File: src/rtl/regfile_writeback.sv
// regfile_writeback: in-order write-back queue merging load and ALU results onto one register-file write port
module regfile_writeback #(
   parameter int DW    = 16,
   parameter int DEPTH = 4
) (
   input  logic                       clk,
   input  logic                       rst,
   input  logic                       mem_valid,
   input  logic [2:0]                 mem_addr,
   input  logic [DW-1:0]              mem_data,
   output logic                       mem_ready,
   input  logic                       alu_valid,
   input  logic [2:0]                 alu_addr,
   input  logic [DW-1:0]              alu_data,
   output logic                       alu_ready,
   output logic                       WE3,
   output logic [2:0]                 A3,
   output logic [DW-1:0]              WD3,
   input  logic [2:0]                 lk1_addr,
   input  logic [2:0]                 lk2_addr,
   output logic                       lk1_hit,
   output logic                       lk2_hit,
   output logic [DW-1:0]              lk1_data,
   output logic [DW-1:0]              lk2_data,
   output logic [$clog2(DEPTH):0]     pend_count
);
   localparam int PW = $clog2(DEPTH);
   localparam logic [PW:0] DEPTH_C = (PW+1)'(DEPTH);

   logic [2:0]    addr_q [DEPTH];
   logic [DW-1:0] data_q [DEPTH];
   logic [PW-1:0] wp_q, wp_d, rp_q, rp_d, wp_alu;
   logic [PW:0]   cnt_q, cnt_d, free;
   logic          mem_en, alu_en, pop;

   // Readiness from start-of-cycle occupancy; writes to r0 handshake but are dropped
   always_comb begin
      free      = DEPTH_C - cnt_q;
      mem_ready = free != '0;
      alu_ready = mem_valid ? free >= (PW+1)'(2) : free != '0;
      mem_en    = mem_valid & mem_ready & (mem_addr != 3'd0);
      alu_en    = alu_valid & alu_ready & (alu_addr != 3'd0);
      pop       = cnt_q != '0;
      wp_alu    = wp_q + PW'(mem_en);
      wp_d      = wp_alu + PW'(alu_en);
      rp_d      = rp_q + PW'(pop);
      cnt_d     = cnt_q + (PW+1)'(mem_en) + (PW+1)'(alu_en) - (PW+1)'(pop);
      WE3       = pop;
      A3        = pop ? addr_q[rp_q] : 3'd0;
      WD3       = pop ? data_q[rp_q] : '0;
   end

   // Pointer and occupancy state; reset discards every pending write
   always_ff @(posedge clk or negedge rst) begin
      if (!rst) begin
         wp_q  <= '0;
         rp_q  <= '0;
         cnt_q <= '0;
      end else begin
         wp_q  <= wp_d;
         rp_q  <= rp_d;
         cnt_q <= cnt_d;
      end
   end

   // Entry storage; mem lands in the older slot when both enqueue together
   always_ff @(posedge clk) begin
      if (mem_en) begin
         addr_q[wp_q] <= mem_addr;
         data_q[wp_q] <= mem_data;
      end
      if (alu_en) begin
         addr_q[wp_alu] <= alu_addr;
         data_q[wp_alu] <= alu_data;
      end
   end

   // Forwarding lookup, scanning oldest to youngest so the youngest match wins
   always_comb begin
      lk1_hit  = 1'b0;
      lk1_data = '0;
      lk2_hit  = 1'b0;
      lk2_data = '0;
      for (int k = 0; k < DEPTH; k++) begin
         if ((PW+1)'(k) < cnt_q) begin
            if (lk1_addr != 3'd0 && addr_q[rp_q + PW'(k)] == lk1_addr) begin
               lk1_hit  = 1'b1;
               lk1_data = data_q[rp_q + PW'(k)];
            end
            if (lk2_addr != 3'd0 && addr_q[rp_q + PW'(k)] == lk2_addr) begin
               lk2_hit  = 1'b1;
               lk2_data = data_q[rp_q + PW'(k)];
            end
         end
      end
   end

   assign pend_count = cnt_q;
endmodule

File: config.mk
export PLATFORM = ihp-sg13g2
export DESIGN_NAME = regfile_writeback
export DESIGN_NICKNAME = d
export VERILOG_FILES = /design/src/rtl/regfile_writeback.sv
export SDC_FILE = /design/constraint.sdc
export NUM_CORES = 1
export LEC_CHECK = 0
export ABC_AREA = 1
export BUFFER_PORTS_ARGS = -buffer_cell sg13g2_buf_2
export CORE_MARGIN = 17
export CORE_UTILIZATION = 60
export DETAILED_ROUTE_END_ITERATION = 12
export HOLD_SLACK_MARGIN = 0.08
export PLACE_DENSITY = 0.85
export RECOVER_POWER = 25
export REMOVE_ABC_BUFFERS = 1
export SETUP_SLACK_MARGIN = 0.02
export SLEW_MARGIN = 30
export SYNTH_ARGS = -nofsm -noshare
export SYNTH_HDL_FRONTEND = slang
export SYNTH_SLANG_ARGS = --single-unit
File: constraint.sdc
create_clock -name clk -period 2.7 [get_ports clk]
set_input_delay 0.405 -clock clk [delete_from_list [all_inputs] [get_ports clk]]
set_output_delay 0.405 -clock clk [all_outputs]
set_load 0.03 [all_outputs]
==> metrics.txt <==
outcome=finished with violations; failing checks=max-fanout violations; Slew @ Worst Pin=0.370 ns; DRT Pass-1 Iters=5; Via density=6.04; CTS root buf=buf_8; Hold Buf Count CTS=0; Finished Core Util=73.7%; final setup margin=0.147 ns; Vert. Die Dim=186 um; Final ANT Viol Nets=0; fin nets=1563; WL per Instance=23.9 um; Cells after Synth=1258; Die W=186 um; die area=0.0347 mm2; most frequent cells in the layout=323 x nand2_1, 182 x o21ai_1, 146 x inv_1; max cap viols=0; CP Data Arrival Time=2.15 ns; global placement routability congestion=0.519; normalized max-slew margin=85.2%; Final Max Tran Viols=0; pin count of the biggest net entering global routing=17; antenna cells=0; Post-Route WL=36500 um; Tmin final=2.55 ns; nature of the critical path startpoint=register; later-pin clock latency in the skew report=0.30 ns; initial antenna violation count=0; share of cells above drive strength 1=14.0%; CORE AREA=0.0224 mm2; worst slack, placed=0.365 ns; DRC errors left=0; global-route wire length before repair=55700 um; Boundary Pins=107; tapcell count=0; post-synthesis sequential area ratio=29.2%; Yosys reg bits=83; Yosys warning count=1; Port-buffer cells=106; Rows=39; Final Setup Violations=0; Worst Clk Skew=0.00227 ns; All-Layer GR Usage=13.9%; most common cell after layout, fill and taps aside=nand2_1; Mean Syn Cell Area=11.1 um2; number of global-route vias before repair=8483; FMAX=0.392 GHz; 1st-iter DRT viols=977; DP HPWL=28100 um; WS Path Type=reg -> out; CTS tree=done; total number of H-tree levels=4; Yosys cell types=23; min-delay worst type=reg -> reg; crit share post-route=94.6%; GRT overflow=0; via count=9210; CTS Buffer Depth=2; Layout area overhead=18.5%; WP data required=2.30 ns; clk sinks=83; max-fanout violation count=1; CTS buffer count=17; clock-pin slew on the worst setup and hold paths=0.03 ns; CP endpoint kind=output port; mapped cell area=0.0139 mm2; worst-path maximum fanout=8; initial core utilization=62.2%; Final Hold Vio Count=0
synth_stat cells:
| library cell | n | area share [%] |
|---|---|---|
| nor3_2 | 3 | 0.35 |
| nor2_2 | 23 | 1.8 |
| buf_4 | 13 | 1.4 |
| nand3_1 | 64 | 4.2 |
| nor2b_1 | 24 | 1.6 |
| nand2b_1 | 4 | 0.26 |
| tiehi | 1 | 0.052 |
| xnor2_1 | 17 | 1.8 |
| inv_1 | 133 | 5.2 |
| inv_2 | 1 | 0.052 |
| a22oi_1 | 57 | 4.4 |
| buf_1 | 38 | 2.0 |
| a21oi_1 | 75 | 4.9 |
| buf_8 | 6 | 1.0 |
| nand2_1 | 322 | 17 |
| buf_2 | 29 | 1.9 |
| nand2_2 | 30 | 2.3 |
| o21ai_1 | 182 | 12 |
| nor2_1 | 114 | 6.0 |
| xor2_1 | 3 | 0.31 |
| nor3_1 | 35 | 2.3 |
| dfrbpq_1 | 83 | 29 |
| buf_16 | 1 | 0.33 |
kinds of logic after synthesis:
group	Yosys count	synth area share, %
flip-flops	83	29.2
other	1	0.0522
buffers and inverters	221	11.8
AND/OR/NAND/NOR	619	35.6
AO/OA/AOI/OAI	314	21.2
XOR/XNOR	20	2.09
area by class of cell:
class                      count  area, um2
clock buffer                  17        749
clock inverter                13       70.8
fill                        1148       5880
inverter                     134        731
multi-input combinational    953       8200
sequential                    83       4070
tie                           76        552
timing repair buffer         250       2110
final timing paths:
kind	cells after the start	slack, ns	start	endpoint
max	13	0.15	rp_q[0]	lk1_data[7]
min	2	0.31	data_q[1][15]	data_q[1][15]
max reg2reg	9	0.74	pend_count[1]	data_q[0][15]
min reg2reg	2	0.31	data_q[1][15]	data_q[1][15]
max in group asynchronous	1	2.21	rst	rp_q[0]
min in group asynchronous	1	0.47	rst	wp_q[1]
state kept, by name, indices dropped and copies added, names as in the netlist:
| register | cells |
|---|---|
| addr_q | 12 |
| data_q | 64 |
| pend_count | 3 |
| rp_q | 2 |
| wp_q | 2 |
worst max-delay path: stages (launching register included):
cell      delay, ns
dfrbpq_1       0.23
xnor2_1        0.25
buf_1          0.22
nand2_1        0.08
nand2_1        0.12
xnor2_1        0.12
nand2_2        0.15
buf_2          0.17
nor3_1         0.14
nor2_1         0.08
nand2_1        0.07
nand2_2        0.06
nand2_2        0.04
buf_2          0.12
what timing repair did:
item                       in CTS  in global routing
setup endpoints to repair       0                 32
setup buffers                   0                 21
resized for setup               0                 31
metrics by stage:
step           hold WS, ns  instances  instance area (um2)  TNS, ns
3_3_place_gp         0.295       1475                15400        0
3_5_place_dp         0.303       1475                15400        0
4_1_cts              0.313       1505                16200        0
5_1_grt              0.317       1526                16500  -0.0420
6_report             0.312       1526                16500        0
2_1_floorplan        0.282       1246                13500   -70.02
layer usage:
metal	global-route usage [%]	wire length (um)	part of all wire, %
Metal2	36.3	18000	49
Metal5	0	62	0.17
Metal3	20.2	14800	41
Metal4	1.05	3660	10
Power is left out: the tool's default activity adds up to more than one toggle a clock period on the data nets, which glitch-free logic cannot reach.
